This design was run with modified .lib files in place of the original ASAP7 PDK's. Gate delays, capacitances and power were changed (see the excerpt below), so these are not the results of the original ASAP7. The PDK's .lef, .gds and wire RC files are unchanged.

<file path="src/rtl/divider_pipe_pkg.sv">
// Shared constants and the depth clamp used by the divided-clock pipeline bank.
package divider_pipe_pkg;
  localparam int   DEPTH_W_DEF   = 3;
  localparam int   MAX_DEPTH_DEF = 4;
  localparam logic RESET_VAL_DEF = 1'b0;

  // Saturate an out-of-range depth request to the deepest tap.
  function automatic int depth_clamp(input int sel, input int max_depth);
    return (sel > max_depth) ? max_depth : sel;
  endfunction
endpackage

</file>
<file path="src/rtl/divider_pipe_channel.sv">
// One delay channel: shift stages with per-stage valids, clamped tap mux and
// edge history for the rising-edge pulse.
module divider_pipe_channel
  import divider_pipe_pkg::*;
#(
  parameter int   MAX_DEPTH = MAX_DEPTH_DEF,
  parameter int   DEPTH_W   = DEPTH_W_DEF,
  parameter logic RESET_VAL = RESET_VAL_DEF
) (
  input  logic               clock,
  input  logic               reset,
  input  logic               flush,
  input  logic               enable,
  input  logic               signal_in,
  input  logic [DEPTH_W-1:0] depth_sel,
  output logic               pipe_out,
  output logic               pipe_valid,
  output logic               rise_pulse
);

  logic [MAX_DEPTH-1:0] stage;
  logic [MAX_DEPTH-1:0] valid;
  logic                 hist;
  int                   eff_depth;

  always_ff @(posedge clock or posedge reset) begin
    if (reset) begin
      stage <= {MAX_DEPTH{RESET_VAL}};
      valid <= '0;
      hist  <= 1'b0;
    end else if (flush) begin
      stage <= {MAX_DEPTH{RESET_VAL}};
      valid <= '0;
      hist  <= 1'b0;
    end else begin
      if (enable) begin
        stage[0] <= signal_in;
        valid[0] <= 1'b1;
        for (int i = 1; i < MAX_DEPTH; i++) begin
          stage[i] <= stage[i-1];
          valid[i] <= valid[i-1];
        end
      end
      // History tracks every edge, so a stalled high output pulses only once.
      hist <= pipe_out & pipe_valid;
    end
  end

  // Depth 0 is a pure bypass; the tap can move without disturbing the stages.
  always_comb begin
    eff_depth  = depth_clamp(int'(depth_sel), MAX_DEPTH);
    pipe_out   = signal_in;
    pipe_valid = enable;
    for (int i = 0; i < MAX_DEPTH; i++) begin
      if (eff_depth == i + 1) begin
        pipe_out   = stage[i];
        pipe_valid = valid[i];
      end
    end
  end

  assign rise_pulse = pipe_out & pipe_valid & ~hist;

endmodule

</file>
<file path="src/rtl/divider_pipeline_bank.sv">
// Bank of independently delayed divided-clock channels sharing reset and flush.
module divider_pipeline_bank
  import divider_pipe_pkg::*;
#(
  parameter int   NUM_CH    = 2,
  parameter int   MAX_DEPTH = MAX_DEPTH_DEF,
  parameter int   DEPTH_W   = DEPTH_W_DEF,
  parameter logic RESET_VAL = RESET_VAL_DEF
) (
  input  logic                      clock,
  input  logic                      reset,
  input  logic                      flush,
  input  logic [NUM_CH-1:0]         pipe_enable,
  input  logic [NUM_CH-1:0]         signal_in,
  input  logic [NUM_CH*DEPTH_W-1:0] depth_sel,
  output logic [NUM_CH-1:0]         pipe_out,
  output logic [NUM_CH-1:0]         pipe_valid,
  output logic [NUM_CH-1:0]         rise_pulse
);

  for (genvar n = 0; n < NUM_CH; n++) begin : g_ch
    divider_pipe_channel #(
      .MAX_DEPTH (MAX_DEPTH),
      .DEPTH_W   (DEPTH_W),
      .RESET_VAL (RESET_VAL)
    ) u_ch (
      .clock      (clock),
      .reset      (reset),
      .flush      (flush),
      .enable     (pipe_enable[n]),
      .signal_in  (signal_in[n]),
      .depth_sel  (depth_sel[n*DEPTH_W +: DEPTH_W]),
      .pipe_out   (pipe_out[n]),
      .pipe_valid (pipe_valid[n]),
      .rise_pulse (rise_pulse[n])
    );
  end

endmodule

</file>
<file path="config.mk">
export PLATFORM = asap7
export DESIGN_NAME = divider_pipeline_bank
export DESIGN_NICKNAME = d
export VERILOG_FILES = /design/src/rtl/divider_pipe_pkg.sv /design/src/rtl/divider_pipe_channel.sv /design/src/rtl/divider_pipeline_bank.sv
export SDC_FILE = /design/constraint.sdc
export NUM_CORES = 1
export LEC_CHECK = 0
export BC_NLDM_LIB_FILES = /design/modified/asap7sc7p5t_AO_RVT_FF_nldm_211120.lib /design/modified/asap7sc7p5t_INVBUF_RVT_FF_nldm_220122.lib /design/modified/asap7sc7p5t_OA_RVT_FF_nldm_211120.lib /design/modified/asap7sc7p5t_SIMPLE_RVT_FF_nldm_211120.lib /design/modified/asap7sc7p5t_SEQ_RVT_FF_nldm_220123.lib
export BUFFER_PORTS_ARGS = -buffer_cell BUFx2_ASAP7_75t_R
export CORE_UTILIZATION = 56
export CORNER = BC
export CTS_CLUSTER_SIZE = 25
export DETAILED_ROUTE_END_ITERATION = 7
export HOLD_SLACK_MARGIN = 10.0
export PLACE_DENSITY_LB_ADDON = 0.12
export SLEW_MARGIN = 0
export SYNTH_ARGS = -nofsm -noshare
export SYNTH_HDL_FRONTEND = slang
export SYNTH_SLANG_ARGS = --single-unit
</file>
<file path="constraint.sdc">
# times in ps, capacitances in fF
create_clock -name clock -period 210 [get_ports clock]
set_clock_uncertainty 5 [all_clocks]
set_input_delay 10.5 -clock clock [delete_from_list [all_inputs] [get_ports clock]]
set_output_delay 10.5 -clock clock [all_outputs]
set_load 0.5 [all_outputs]
</file>
<file path="asap7_excerpts/config.mk">
# Excerpt of asap7/config.mk
# A value set with ?= is a default, which the design's own settings replace.
export DONT_USE_CELLS          = *x1p*_ASAP7* *xp*_ASAP7*
export DONT_USE_CELLS          += SDF* ICG*
export MIN_ROUTING_LAYER       ?= M2
export MIN_CLK_ROUTING_LAYER   ?= M4
export MAX_ROUTING_LAYER       ?= M7
</file>
<file path="asap7_excerpts/tech.lef">
# Excerpt of asap7/lef/asap7_tech_1x_201209.lef
LAYER M1
  TYPE ROUTING ;
  DIRECTION VERTICAL ;
  PITCH 0.036 ;
  WIDTH 0.018 ;
END M1
LAYER M2
  TYPE ROUTING ;
  DIRECTION HORIZONTAL ;
  WIDTH 0.018 ;
  PITCH 0.045 0.036 ;
END M2
LAYER M3
  TYPE ROUTING ;
  DIRECTION VERTICAL ;
  PITCH 0.036 ;
  WIDTH 0.018 ;
END M3
LAYER M4
  TYPE ROUTING ;
  DIRECTION HORIZONTAL ;
  PITCH 0.048 ;
  WIDTH 0.024 ;
END M4
LAYER M5
  TYPE ROUTING ;
  DIRECTION VERTICAL ;
  PITCH 0.048 ;
  WIDTH 0.024 ;
END M5
LAYER M6
  TYPE ROUTING ;
  DIRECTION HORIZONTAL ;
  PITCH 0.064 ;
  WIDTH 0.032 ;
END M6
LAYER M7
  TYPE ROUTING ;
  DIRECTION VERTICAL ;
  PITCH 0.064 ;
  WIDTH 0.032 ;
  TYPE ROUTING ;
  DIRECTION VERTICAL ;
END M7
# Excerpt of asap7/lef/asap7sc7p5t_28_R_1x_220121a.lef
SITE asap7sc7p5t
  CLASS CORE ;
  SIZE 0.054 BY 0.270 ;
END asap7sc7p5t
</file>
<file path="asap7_excerpts/setRC.tcl">
# Excerpt of asap7/setRC.tcl
# Resistance in kohm and capacitance in fF, per um of wire. Final timing uses extracted values instead.
set_layer_rc -layer M2 -resistance 4.62311E-02 -capacitance 1.84542E-01
set_layer_rc -layer M3 -resistance 3.63251E-02 -capacitance 1.53955E-01
set_layer_rc -layer M4 -resistance 2.03083E-02 -capacitance 1.89434E-01
set_layer_rc -layer M5 -resistance 1.93005E-02 -capacitance 1.71593E-01
set_layer_rc -layer M6 -resistance 1.18619E-02 -capacitance 1.76146E-01
set_layer_rc -layer M7 -resistance 1.25311E-02 -capacitance 1.47030E-01
set_wire_rc -signal -resistance 3.23151E-02 -capacitance 1.73323E-01
set_wire_rc -clock -resistance 5.13971E-02 -capacitance 1.44549E-01
</file>
<file path="asap7_excerpts/modified/cells.lib">
/* modified .lib (not the original values) */
/* Excerpt of the modified library that the flow read. It holds, for a selection of cell families,
   the type with the most total area after synthesis of run 1. Some cells of the worst setup path
   after synthesis of run 1 are included. Delay tables are given for some arcs of that path, cut to
   the rows and columns near its slews and loads. Of an arc's conditions, only those that set its
   delay on the path are kept. Further tables are examples, with their first few index points only.
   Units and nominal conditions, the same in each file, are given once. Other cells, attributes and
   tables are omitted. */
/* /design/modified/asap7sc7p5t_AO_RVT_FF_nldm_211120.lib (modified) */
library (asap7sc7p5t_AO_RVT_FF_nldm_211120) {
  delay_model : table_lookup;
  capacitive_load_unit (1,ff);
  leakage_power_unit : "1pW";
  time_unit : "1ps";
  voltage_unit : "1V";
  nom_voltage : 0.77;
  lu_table_template (delay_template_7x7_x1) {
    variable_1 : input_net_transition;
    variable_2 : total_output_net_capacitance;
  }
  cell (AO21x1_ASAP7_75t_R) {
    area : 0.08748;
    leakage_power () {
      value : 53.3098;
    }
    pin (Y) {
      direction : output;
      function : "(A1 * A2) + (B)";
      timing () {
        related_pin : "A1";
        timing_sense : positive_unate;
        timing_type : combinational;
        cell_rise (delay_template_7x7_x1) {
          index_1 ("5, 10");
          index_2 ("0.72, 1.44, 2.88");
          values ( \
            "10.0905, 11.952, 15.2862", \
            "10.809, 12.6735, 16.0033" \
          );
        }
      }
    }
    pin (A1) {
      direction : input;
      capacitance : 0.551807;
    }
    pin (A2) {
      direction : input;
      capacitance : 0.564414;
    }
    pin (B) {
      direction : input;
      capacitance : 0.564672;
    }
  }
}
/* /design/modified/asap7sc7p5t_INVBUF_RVT_FF_nldm_220122.lib (modified) */
library (asap7sc7p5t_INVBUF_RVT_FF_nldm_211120) {
  lu_table_template (delay_template_7x7_x1) {
    variable_1 : input_net_transition;
    variable_2 : total_output_net_capacitance;
  }
  cell (BUFx2_ASAP7_75t_R) {
    area : 0.0729;
    leakage_power () {
      value : 51.3174;
    }
    pin (Y) {
      direction : output;
      function : "A";
      timing () {
        related_pin : "A";
        timing_sense : positive_unate;
        timing_type : combinational;
        cell_rise (delay_template_7x7_x1) {
          index_1 ("5, 10, 20");
          index_2 ("1.44, 2.88");
          values ( \
            "13.3463, 15.7516", \
            "14.95, 17.3492", \
            "17.792, 20.1762" \
          );
        }
      }
    }
    pin (A) {
      direction : input;
      capacitance : 0.467404;
    }
  }
  cell (INVx1_ASAP7_75t_R) {
    area : 0.04374;
    leakage_power () {
      value : 22.5052;
    }
    pin (Y) {
      direction : output;
      function : "!A";
      timing () {
        related_pin : "A";
        timing_sense : negative_unate;
        timing_type : combinational;
        cell_rise (delay_template_7x7_x1) {
          index_1 ("5, 10");
          index_2 ("0.72, 1.44, 2.88");
          values ( \
            "6.28063, 8.66876, 13.3451", \
            "8.06795, 10.7023, 15.3576" \
          );
        }
      }
    }
    pin (A) {
      direction : input;
      capacitance : 0.704227;
    }
  }
}
/* /design/modified/asap7sc7p5t_OA_RVT_FF_nldm_211120.lib (modified) */
library (asap7sc7p5t_OA_RVT_FF_nldm_211120) {
  lu_table_template (delay_template_7x7_x1) {
    variable_1 : input_net_transition;
    variable_2 : total_output_net_capacitance;
  }
  power_lut_template (power_template_7x7_x1) {
    variable_1 : input_transition_time;
    variable_2 : total_output_net_capacitance;
  }
  cell (OA211x2_ASAP7_75t_R) {
    area : 0.11664;
    leakage_power () {
      value : 82.4025;
    }
    pin (Y) {
      direction : output;
      function : "(A1 * B * C) + (A2 * B * C)";
      internal_power () {
        related_pin : "C";
        when : "(!A1 * A2 * B)";
        rise_power (power_template_7x7_x1) {
          index_1 ("5, 10, 20");
          index_2 ("1.44, 2.88, 5.76");
          values ( \
            "0.203172, 0.208483, 0.216658", \
            "0.201288, 0.206419, 0.214665", \
            "0.198949, 0.203284, 0.205813" \
          );
        }
      }
    }
    pin (A1) {
      direction : input;
      capacitance : 0.465403;
    }
    pin (A2) {
      direction : input;
      capacitance : 0.49056;
    }
    pin (B) {
      direction : input;
      capacitance : 0.375835;
    }
    pin (C) {
      direction : input;
      capacitance : 0.384644;
    }
  }
  cell (OA21x2_ASAP7_75t_R) {
    area : 0.10206;
    pin (Y) {
      direction : output;
      function : "(A1 * B) + (A2 * B)";
      timing () {
        related_pin : "B";
        timing_sense : positive_unate;
        timing_type : combinational;
        when : "(A1 * !A2)";
        cell_rise (delay_template_7x7_x1) {
          index_1 ("5, 10");
          index_2 ("1.44, 2.88, 5.76");
          values ( \
            "18.1671, 21.0241, 25.9282", \
            "19.1953, 22.0506, 26.955" \
          );
        }
      }
    }
    pin (A1) {
      direction : input;
      capacitance : 0.531787;
    }
    pin (A2) {
      direction : input;
      capacitance : 0.557701;
    }
    pin (B) {
      direction : input;
      capacitance : 0.547236;
    }
  }
}
/* /design/modified/asap7sc7p5t_SIMPLE_RVT_FF_nldm_211120.lib (modified) */
library (asap7sc7p5t_SIMPLE_RVT_FF_nldm_250407) {
  lu_table_template (delay_template_7x7) {
    variable_1 : input_net_transition;
    variable_2 : total_output_net_capacitance;
  }
  power_lut_template (power_template_7x7) {
    variable_1 : input_transition_time;
    variable_2 : total_output_net_capacitance;
  }
  cell (AND3x2_ASAP7_75t_R) {
    area : 0.10206;
    cell_leakage_power : 38.6354;
    leakage_power () {
      value : 38.6354;
    }
    pin (Y) {
      direction : output;
      function : "(A * B * C)";
      timing () {
        related_pin : "C";
        timing_sense : positive_unate;
        timing_type : combinational;
        cell_rise (delay_template_7x7) {
          index_1 ("5, 10, 20");
          index_2 ("1.44, 2.88");
          values ( \
            "26.7002, 30.4526", \
            "27.5923, 31.3394", \
            "29.2276, 32.9766" \
          );
        }
      }
    }
    pin (A) {
      direction : input;
      capacitance : 0.542925;
    }
    pin (B) {
      direction : input;
      capacitance : 0.508238;
    }
    pin (C) {
      direction : input;
      capacitance : 0.53578;
    }
  }
  cell (NAND2x1_ASAP7_75t_R) {
    area : 0.08748;
    cell_leakage_power : 33.5905;
    leakage_power () {
      value : 33.5905;
    }
    pin (Y) {
      direction : output;
      function : "(!A) + (!B)";
      timing () {
        related_pin : "A";
        timing_sense : negative_unate;
        timing_type : combinational;
        cell_rise (delay_template_7x7) {
          index_1 ("20, 40, 80");
          index_2 ("0.72, 1.44, 2.88");
          values ( \
            "9.46661, 11.312, 14.4483", \
            "12.6992, 15.0709, 19.1574", \
            "17.4229, 20.5337, 25.916" \
          );
        }
      }
      internal_power () {
        related_pin : "B";
        rise_power (power_template_7x7) {
          index_1 ("5, 10, 20");
          index_2 ("0.72, 1.44, 2.88");
          values ( \
            "0.295251, 0.322805, 0.348016", \
            "0.269286, 0.293192, 0.320998", \
            "0.260107, 0.274408, 0.293594" \
          );
        }
      }
    }
    pin (A) {
      direction : input;
      capacitance : 1.07898;
    }
    pin (B) {
      direction : input;
      capacitance : 1.08055;
    }
  }
  cell (NOR2x1_ASAP7_75t_R) {
    area : 0.08748;
    cell_leakage_power : 28.8999;
    leakage_power () {
      value : 28.8999;
    }
    pin (Y) {
      direction : output;
      function : "(!A * !B)";
      timing () {
        related_pin : "A";
        timing_sense : negative_unate;
        timing_type : combinational;
        cell_rise (delay_template_7x7) {
          index_1 ("5, 10");
          index_2 ("0.72, 1.44");
          values ( \
            "8.58054, 10.9695", \
            "10.1218, 12.587" \
          );
        }
      }
    }
    pin (A) {
      direction : input;
      capacitance : 0.936918;
    }
    pin (B) {
      direction : input;
      capacitance : 0.949603;
    }
  }
  cell (OR3x1_ASAP7_75t_R) {
    area : 0.08748;
    cell_leakage_power : 48.0524;
    leakage_power () {
      value : 48.0524;
    }
    pin (Y) {
      direction : output;
      function : "(A) + (B) + (C)";
      timing () {
        related_pin : "C";
        timing_sense : positive_unate;
        timing_type : combinational;
        cell_rise (delay_template_7x7) {
          index_1 ("5, 10, 20");
          index_2 ("0.72, 1.44");
          values ( \
            "8.93669, 10.6741", \
            "10.1773, 11.9053", \
            "12.0862, 13.8386" \
          );
        }
      }
    }
    pin (A) {
      direction : input;
      capacitance : 0.522956;
    }
    pin (B) {
      direction : input;
      capacitance : 0.49055;
    }
    pin (C) {
      direction : input;
      capacitance : 0.517014;
    }
  }
  cell (TIEHIx1_ASAP7_75t_R) {
    area : 0.04374;
    cell_leakage_power : 0.458368;
    leakage_power () {
      value : 0.458368;
    }
    pin (H) {
      direction : output;
      function : "1";
    }
  }
}
/* /design/modified/asap7sc7p5t_SEQ_RVT_FF_nldm_220123.lib (modified) */
library (asap7sc7p5t_SEQ_RVT_FF_nldm_220123) {
  lu_table_template (delay_template_7x7) {
    variable_1 : input_net_transition;
    variable_2 : total_output_net_capacitance;
  }
  power_lut_template (passive_power_template_7x1) {
    variable_1 : input_transition_time;
  }
  cell (DFFASRHQNx1_ASAP7_75t_R) {
    area : 0.37908;
    leakage_power () {
      value : 112.496;
    }
    pin (QN) {
      direction : output;
      function : "IQN";
      timing () {
        related_pin : "CLK";
        timing_sense : non_unate;
        timing_type : rising_edge;
        cell_fall (delay_template_7x7) {
          index_1 ("5, 10, 20");
          index_2 ("1.44, 2.88, 5.76, 11.52");
          values ( \
            "50.5509, 58.4457, 70.4874, 89.9071", \
            "52.4724, 60.3681, 72.4061, 91.8251", \
            "55.9674, 63.8739, 75.9125, 95.3281" \
          );
        }
      }
    }
    pin (CLK) {
      direction : input;
      capacitance : 0.447805;
      internal_power () {
        when : "(!D * !RESETN * !SETN * !QN)";
        rise_power (passive_power_template_7x1) {
          index_1 ("5, 10, 20");
          values ( \
            "0.30774, 0.303287, 0.298974" \
          );
        }
      }
    }
    pin (D) {
      direction : input;
      capacitance : 0.554852;
    }
    pin (RESETN) {
      direction : input;
      capacitance : 0.714589;
    }
    pin (SETN) {
      direction : input;
      capacitance : 1.03637;
    }
    ff (IQN,IQNN) {
      clear : "!SETN";
      clocked_on : "CLK";
      next_state : "!D";
      preset : "!RESETN";
    }
  }
}
</file>
The following results are with the modified .lib, not the original.
* Use of the excerpt's cells after synthesis of run 1
Cells by type:
- DFFASRHQNx1 | count 18, total area 6.823 um2
- OA211x2 | count 18, total area 2.100 um2
- NAND2x1 | count 20, total area 1.750 um2
- BUFx2 | count 21, total area 1.531 um2
- INVx1 | count 15, total area 0.656 um2
- AO21x1 | count 5, total area 0.437 um2
- AND3x2 | count 4, total area 0.408 um2
- OA21x2 | count 2, total area 0.204 um2
- OR3x1 | count 2, total area 0.175 um2
- NOR2x1 | count 1, total area 0.087 um2
- TIEHIx1 | count 1, total area 0.044 um2
- types not in the excerpt (10) | count 17, total area 1.997 um2
- total | count 124, total area 16.213 um2

* Cell delays on the worst setup path before layout of run 1
No wires, ideal clock.
Start of the path: path kind reg-to-output, launch clock arrival 0.0 ps
Arcs:
- DFFASRHQNx1 | pins CLK->QN, edge in and out rise->fall, input slew 0.0 ps, fanout 3, load capacitance 3.14 fF, arc delay 57.6 ps
- NAND2x1 | pins A->Y, edge in and out fall->rise, input slew 35.1 ps, fanout 1, load capacitance 0.38 fF, arc delay 10.8 ps
- OA211x2 | pins B->Y, edge in and out rise->rise, input slew 10.8 ps, fanout 1, load capacitance 0.51 fF, arc delay 21.6 ps
- OR3x1 | pins C->Y, edge in and out rise->rise, input slew 8.3 ps, fanout 1, load capacitance 0.55 fF, arc delay 9.3 ps
- OA21x2 | pins B->Y, edge in and out rise->rise, input slew 4.9 ps, fanout 1, load capacitance 1.08 fF, arc delay 17.4 ps
- BUFx6f | pins A->Y, edge in and out rise->rise, input slew 8.7 ps, fanout 3, load capacitance 1.54 fF, arc delay 12.0 ps
- AND3x2 | pins C->Y, edge in and out rise->rise, input slew 5.1 ps, fanout 1, load capacitance 0.47 fF, arc delay 24.2 ps
- BUFx2 | pins A->Y, edge in and out rise->rise, input slew 9.4 ps, fanout 1, load capacitance 0.50 fF, arc delay 13.2 ps
At the end point: data arrival time 166.2 ps, required time 194.5 ps, slack 28.3 ps

The following results are with the modified .lib, not the original.
==> results summary, run 1 <==
At the pin with the least slew margin, the transition time is 119 ps. The floorplan row count is 19. The setup-violating endpoint count in the final report is 0. The proportion of layout cells with a drive suffix above 1 came out at 47.2%. The violation count after the first detailed-routing iteration came out at 11.

The detailed-route DRC error count is 0. In the synthesized netlist the async set-or-reset flop fraction comes to 100%. Input and output buffers added on the ports amount to 18. The region available for standard cell placement spans 27.4 um2. 19 I/O pins were placed. Of all cell types, the one taking the most synthesized area is DFFASRHQNx1_ASAP7_75t_R.

The number of levels the H-tree was split into came out at 1. The worst setup path is captured at an output pin. Once the floorplan was initialized, standard cells occupied 59.1% of the core. Synthesis produced a netlist whose cell count is 124. The number of vias after detailed routing came out at 1122. Setup repair after global routing left no endpoint under its margin.

The setup TNS came out at 0 ps. The placement-stage cell area came out at 17.1 um2. The critical register-to-register path endpoint is g_ch[0].u_ch.hist. The most common cell in the synthesized netlist is BUFx2_ASAP7_75t_R. The critical path ends at rise_pulse[1]. The number of endpoints with negative hold slack in the final report is 0. The clock latency at the later pin of the worst-skew pair came out at 33 ps. By area the synthesized netlist is led by DFFASRHQNx1_ASAP7_75t_R (42%), OA211x2_ASAP7_75t_R (13%), NAND2x1_ASAP7_75t_R (11%), BUFx2_ASAP7_75t_R (9.4%), INVx1_ASAP7_75t_R (4.0%). The global-route usage over all layers came out at 6.71%. The horizontal die dimension is 7.38 um. The arrival time of the worst setup path is 189 ps.

The number of pins exceeding their max-slew limit in the final report came to 0. The area added between synthesis and finish came out at 19.2%. The part of the Yosys area used for sequential elements is 42.1%. The via density per instance is 5.64.

The worst setup path is of the register to output pin kind. The final global-route overflow total came out at 0. Routability-driven placement finished with a final weighted congestion of 0.462. The power density relative to cell area came out at 11300 nW/um2.

The first global-routing pass estimated 442 um of wire. The number of iterations in the first detailed-routing pass is 2. The post-route clock period utilization is 97.3%. The setup check on the worst reg-to-reg path leaves a slack of 38 ps. The number of global-route vias before repair is 1072.

The path class of the tightest hold or removal check is input pin to register. The overall routed net length is 264 um. The per-cell routed wire length came out at 1.33 um. Once detailed placement completed, the half-perimeter wirelength came to 182 um. The total of max-cap violations came out at 0.

The critical path launch point is g_ch[1].u_ch.valid[2]. The worst setup slack before clock tree synthesis came out at 33.5 ps. The maximum buffer depth of the clock tree came out at 2.

The mean cell area of the mapped netlist came out at 0.131 um2. The maximum fanout count along the critical path came out at 3. Across the VDD grid, the largest voltage drop is 0.00485 V.

The worst register-to-register path begins at g_ch[0].u_ch.valid[2]. The final antenna diode count is 0. In this run the static leakage power is 5.39 nW. The number of filler instances in the final layout came out at 167. The final layout contains 176 nets. After layout, the worst setup slack is 5.71 ps. The clock net sink count is 18. The post-route minimum period is 204 ps. In this run the remaining antenna-violating nets after routing total 0. After routing the design area is 19.3 um2.

The worst setup path is launched from a register. For the worst setup path, the data required time is 195 ps. The largest net degree at the start of global routing is 19.

The top cell type's share of synthesized area came out at 42.1%. Clock tree synthesis inserted a total of 3 buffers. For this run, the leading register cell type out of synthesis is DFFASRHQNx1_ASAP7_75t_R. The highest achievable clock rate is 4890 MHz. The distinct cell type count after synthesis came out at 21. The logic depth of the worst register-to-register path is 6. The CTS tree is done. The yosys synthesis warning count came out at 1. The run finished with clean final reports.

The clock slew seen by the registers of the worst setup and hold paths is 21 ps. The worst pin sits at a relative slew slack of 62.7%. The height of the die came out at 7.38 um. The mapped cell area is 16.2 um2. In the synthesized netlist, the cells that appear most often are BUFx2_ASAP7_75t_R (21), NAND2x1_ASAP7_75t_R (20), DFFASRHQNx1_ASAP7_75t_R (18), OA211x2_ASAP7_75t_R (18), INVx1_ASAP7_75t_R (15). The area of the die is 54.5 um2.

The master cell of the clock root buffer is BUFx2_ASAP7_75t_R. The number of synthesized register bits is 18.
[per-stage QoR]
stage | hold WS, ps | power (mW) | util [%] | cells
after floorplan | -3.69 | 0.154 | - | 141
after global placement | 11.2 | 0.150 | 62.3 | 170
after detailed placement | 11.4 | 0.151 | 62.3 | 170
after CTS | 12.0 | 0.218 | 69.5 | 196
after global routing | 12.7 | 0.227 | 70.5 | 199
final | 13.6 | 0.218 | 70.5 | 199
[kinds of logic after synthesis]
| logic type | after synthesis | synth area share [%] |
|---|---|---|
| AO/OA/AOI/OAI | 30 | 21.2 |
| buffers and inverters | 44 | 18.9 |
| flip-flops | 18 | 42.1 |
| other | 1 | 0.270 |
| AND/OR/NAND/NOR | 31 | 17.5 |
[critical path: stages, from the launching register on]
cell and delay [ps]:
DFFASRHQNx1_ASAP7_75t_R 58, NAND2x1_ASAP7_75t_R 10, OA211x2_ASAP7_75t_R 21, OR3x1_ASAP7_75t_R 10
OA21x2_ASAP7_75t_R 19, AND3x2_ASAP7_75t_R 26, BUFx3_ASAP7_75t_R 13
[cell type report]
type | count | area, um2 | share of cell area [%]
Clock buffer | 3 | 0.219 | 1.13
Inverter | 17 | 0.773 | 4.00
Multi-Input combinational cell | 61 | 6.28 | 32.5
Sequential cell | 18 | 6.82 | 35.3
Tap cell | 38 | 1.11 | 5.73
Tie cell | 18 | 0.787 | 4.07
Timing Repair Buffer | 44 | 3.34 | 17.3
[sequential cells by signal, summed over array words and instances, names as in the netlist]
register	cells
g_ch.u_ch.hist	2
g_ch.u_ch.valid	8
g_ch.u_ch.stage	8
[what timing repair did]
| action | in CTS | in global routing |
|---|---|---|
| setup endpoints to repair | 2 | 2 |
| pin swaps | 0 | 1 |
| hold endpoints to repair | 32 | 0 |
| setup buffers | 5 | 3 |
| resized for setup | 0 | 1 |
| hold buffers | 18 | 0 |
[where the power goes]
part | internal, mW | switching (mW) | leakage (nW)
Clock | 0.0207 | 0.0349 | 0.0770
Combinational | 0.0376 | 0.0320 | 4.17
Sequential | 0.0881 | 0.00510 | 1.14
Total | 0.146 | 0.0720 | 5.39
[cells in the final DEF (no fill, tap or decap)]
master                   Yosys  final
OR3x1_ASAP7_75t_R            2      2
OR2x2_ASAP7_75t_R            1      1
BUFx2_ASAP7_75t_R           21     38
AO221x1_ASAP7_75t_R          1      1
NOR2x1_ASAP7_75t_R           1      1
INVx1_ASAP7_75t_R           15     15
AO21x1_ASAP7_75t_R           5      5
BUFx3_ASAP7_75t_R            2      9
DFFASRHQNx1_ASAP7_75t_R     18     18
OA211x2_ASAP7_75t_R         18     18
TIEHIx1_ASAP7_75t_R          1     18
NAND2x1_ASAP7_75t_R         20     20
AND2x2_ASAP7_75t_R           2      2
NAND3x1_ASAP7_75t_R          1      1
AOI21x1_ASAP7_75t_R          2      2
AND3x2_ASAP7_75t_R           4      4
AOI221x1_ASAP7_75t_R         1      1
OA21x2_ASAP7_75t_R           2      2
AO32x1_ASAP7_75t_R           1      1
INVx2_ASAP7_75t_R            2      2
[worst min-delay path by stage]
stage	startpoint	end	slack [ps]	cells past startpoint
after detailed placement	flush	g_ch[1].u_ch.valid[0]	11	2
after global routing	pipe_enable[0]	g_ch[0].u_ch.valid[3]	13	3
final	pipe_enable[0]	g_ch[0].u_ch.valid[3]	14	3
after global placement	flush	g_ch[1].u_ch.valid[0]	11	2
after CTS	pipe_enable[0]	g_ch[0].u_ch.valid[3]	12	3
after floorplan	flush	g_ch[0].u_ch.valid[0]	-4	1
[per-layer routing]
layer	wire length [um]	GRT usage (%)
M2	95	13.7
M3	131	13.3
M4	20	2.08
M5	16	4.00
M6	0	0
M7	0	0
(Power assumes the default switching activity.)
==> run 2, diff against run 1 <==
--- a/config.mk
+++ b/config.mk
@@ -7,12 +7,13 @@
 export LEC_CHECK = 0
 export BC_NLDM_LIB_FILES = /design/modified/asap7sc7p5t_AO_RVT_FF_nldm_211120.lib /design/modified/asap7sc7p5t_INVBUF_RVT_FF_nldm_220122.lib /design/modified/asap7sc7p5t_OA_RVT_FF_nldm_211120.lib /design/modified/asap7sc7p5t_SIMPLE_RVT_FF_nldm_211120.lib /design/modified/asap7sc7p5t_SEQ_RVT_FF_nldm_220123.lib
 export BUFFER_PORTS_ARGS = -buffer_cell BUFx2_ASAP7_75t_R
-export CORE_UTILIZATION = 56
+export CORE_UTILIZATION = 61
 export CORNER = BC
 export CTS_CLUSTER_SIZE = 25
 export DETAILED_ROUTE_END_ITERATION = 7
 export HOLD_SLACK_MARGIN = 10.0
 export PLACE_DENSITY_LB_ADDON = 0.12
+export SETUP_SLACK_MARGIN = 10.0
 export SLEW_MARGIN = 0
 export SYNTH_ARGS = -nofsm -noshare
 export SYNTH_HDL_FRONTEND = slang
==> constraint.sdc (replaced) <==
# times in ps, capacitances in fF
create_clock -name clock -period 245 [get_ports clock]
set_clock_uncertainty 5 [all_clocks]
set_input_delay 12.25 -clock clock [delete_from_list [all_inputs] [get_ports clock]]
set_output_delay 12.25 -clock clock [all_outputs]
set_load 0.5 [all_outputs]
The following results are with the modified .lib, not the original.
==> run 2 against run 1 <==
Worst setup slack improved by 20 ps. Combinational power decreased by 24%. Wire length decreased by 7.6%. Largest power group unchanged. Global-route usage decreased by 0.44 points. Highest routed layer unchanged.
==> results summary, run 2 (same netlist as run 1, synthesis figures left out) <==
The overall routed net length is 244 um. The region available for standard cell placement spans 24.7 um2. STA classifies the critical path startpoint as a register. After filler insertion, the fill cell instance count of the layout stands at 140.

The measured slew at the worst slew-check pin came out at 117 ps. The maximum fanout count along the critical path is 3. The total overflow left after global routing is 0.

The highest achievable clock rate is 4550 MHz. CTS saw 18 sinks. For this run, the share of the core covered by cells in the final layout is 75.4%. The final worst slack came out at 25.4 ps. The clock slew seen by the registers of the worst setup and hold paths came out at 22 ps. The area of combinational cells with multiple inputs is 6.28 um2. The largest registers in the layout are g_ch.u_ch.stage x8, g_ch.u_ch.valid x8, g_ch.u_ch.hist x2. The post-route clock period utilization is 89.6%.

The worst setup path is of the register to output pin kind. The static power due to leakage came out at 4.97 nW. The setup fix buffers added after clock tree synthesis came out at 0. The number of iterations in the first detailed-routing pass is 3. From synthesis to final layout, the design area changed by 14.7%. The post-cts gate resize count came out at 0. In this run the cell area measured after placement is 17.0 um2. After layout, the minimum clock period comes to 220 ps.

The number of buffers created by CTS came out at 3. Summing all flip-flop and latch instances after layout gives 6.82 um2. Setup violations remaining at the end of the flow were counted as 0. The routability congestion estimate from global placement is 0.487. For this block, the initial DRC count from the detailed router was 37. 0 antenna diodes ended up in the layout. After routing, the total negative slack on setup checks comes to 0 ps. Setup repair after global routing left no endpoint under its margin. The height of the die came out at 7.16 um. The number of nets in the layout came out at 167. The number of vias after detailed routing came out at 1102. The number of buffers inserted by port buffering came out at 18. In the layout the commonest cells are BUFx2_ASAP7_75t_R (38), NAND2x1_ASAP7_75t_R (20), OA211x2_ASAP7_75t_R (18), DFFASRHQNx1_ASAP7_75t_R (18), TIEHIx1_ASAP7_75t_R (18). STA classifies the critical path endpoint as an output pin.

The relative slew slack came out at 63.4%. Data on the critical path is required at its endpoint by 228 ps. The global-route usage over all layers is 6.26%.

TritonCTS built the clock tree. The maximum buffer depth of the clock tree is 2. Leaving out fill and tap cells, the most frequent cell in the layout is BUFx2_ASAP7_75t_R. The largest net degree at the start of global routing is 19. In the routed design, unresolved DRC markers number 0. The number of levels the H-tree was split into is 1. The number of global-route vias before repair was 1000.

The post-route netlist has 44.4% of its cells at a drive strength greater than 1. The final worst hold slack is 11.1 ps. The per-cell routed wire length is 1.29 um.

Once layout is complete, the cells apart from fillers number 189. The count of boundary I/O pins came out at 19. The worst setup slack before clock tree synthesis came out at 66.8 ps. The master cell of the clock root buffer is BUFx2_ASAP7_75t_R.

The first global-routing pass estimated 410 um of wire. The flow ran to the end, and the final reports show no timing, DRC or antenna violations. Detailed placement ended at an HPWL of 173 um. Max-cap violations in this run came to 0. At the worst endpoint, the arrival time is 202 ps. The clock latency at the later pin of the worst-skew pair came out at 33 ps. The class of the most critical hold timing path is input pin to register. The number of placed instances, taps included is 168. The number of routed nets with antenna violations came out at 0. The floorplan row count is 18. The area of the die came out at 51.2 um2.

The number of pins exceeding their max-slew limit in the final report is 0. The via density per instance came out at 5.83. The final instance area is 18.6 um2. The post-layout total power came out at 194 uW. The horizontal die dimension came out at 7.16 um. In this run the power density over the cells is 10400 nW/um2. The effective utilization at floorplan came out at 65.7%. VDD sags by at most 0.00509 V. The number of endpoints with negative hold slack in the final report is 0.
==> run 2: metal layers <==
layer  GRT usage, %  up-vias  wire length (um)
M7                0        -                 0
M6                0        0                 0
M5             2.79        0                16
M4             1.99       16                23
M3             12.3       75               115
M2             13.8      584                89
M1                -      427                 -
==> run 2: critical path, stage by stage (launching register included) <==
cell	delay, ps
DFFASRHQNx1_ASAP7_75t_R	68
NAND2x1_ASAP7_75t_R	12
OA21x2_ASAP7_75t_R	18
OR3x1_ASAP7_75t_R	9
OA211x2_ASAP7_75t_R	23
AND3x2_ASAP7_75t_R	26
BUFx2_ASAP7_75t_R	13
==> run 2: cell type report <==
class | instances | area share, %
Tie cell | 18 | 4.23
Inverter | 17 | 4.15
Timing Repair Buffer | 35 | 13.7
Sequential cell | 18 | 36.7
Multi-Input combinational cell | 61 | 33.8
Clock buffer | 4 | 1.80
Tap cell | 36 | 5.64
==> run 2: path summary, 6_finish.rpt <==
path / from / end / slack (ps) / cells past startpoint
hold / removal: depth_sel[5] / g_ch[1].u_ch.hist / 11 / 4
setup / recovery: g_ch[0].u_ch.stage[0] / rise_pulse[0] / 25 / 6
setup reg to reg: g_ch[0].u_ch.valid[2] / g_ch[0].u_ch.hist / 58 / 6
max in group asynchronous: reset / g_ch[1].u_ch.valid[0] / 196 / 4
hold reg to reg: g_ch[1].u_ch.valid[0] / g_ch[1].u_ch.valid[0] / 59 / 2
min in group asynchronous: reset / g_ch[0].u_ch.valid[3] / 16 / 4
==> run 2: report_power, final <==
| part | total (mW) | switching [mW] | leakage, nW | internal [mW] |
|---|---|---|---|---|
| Sequential | 0.0813 | 0.00582 | 1.14 | 0.0755 |
| Clock | 0.0597 | 0.0317 | 0.128 | 0.0280 |
| Combinational | 0.0526 | 0.0250 | 3.70 | 0.0276 |
==> run 2: what timing repair did <==
| action | CTS | global route |
|---|---|---|
| setup endpoints to repair | 0 | 0 |
| hold buffers | 17 | 0 |
| hold endpoints to repair | 32 | 0 |
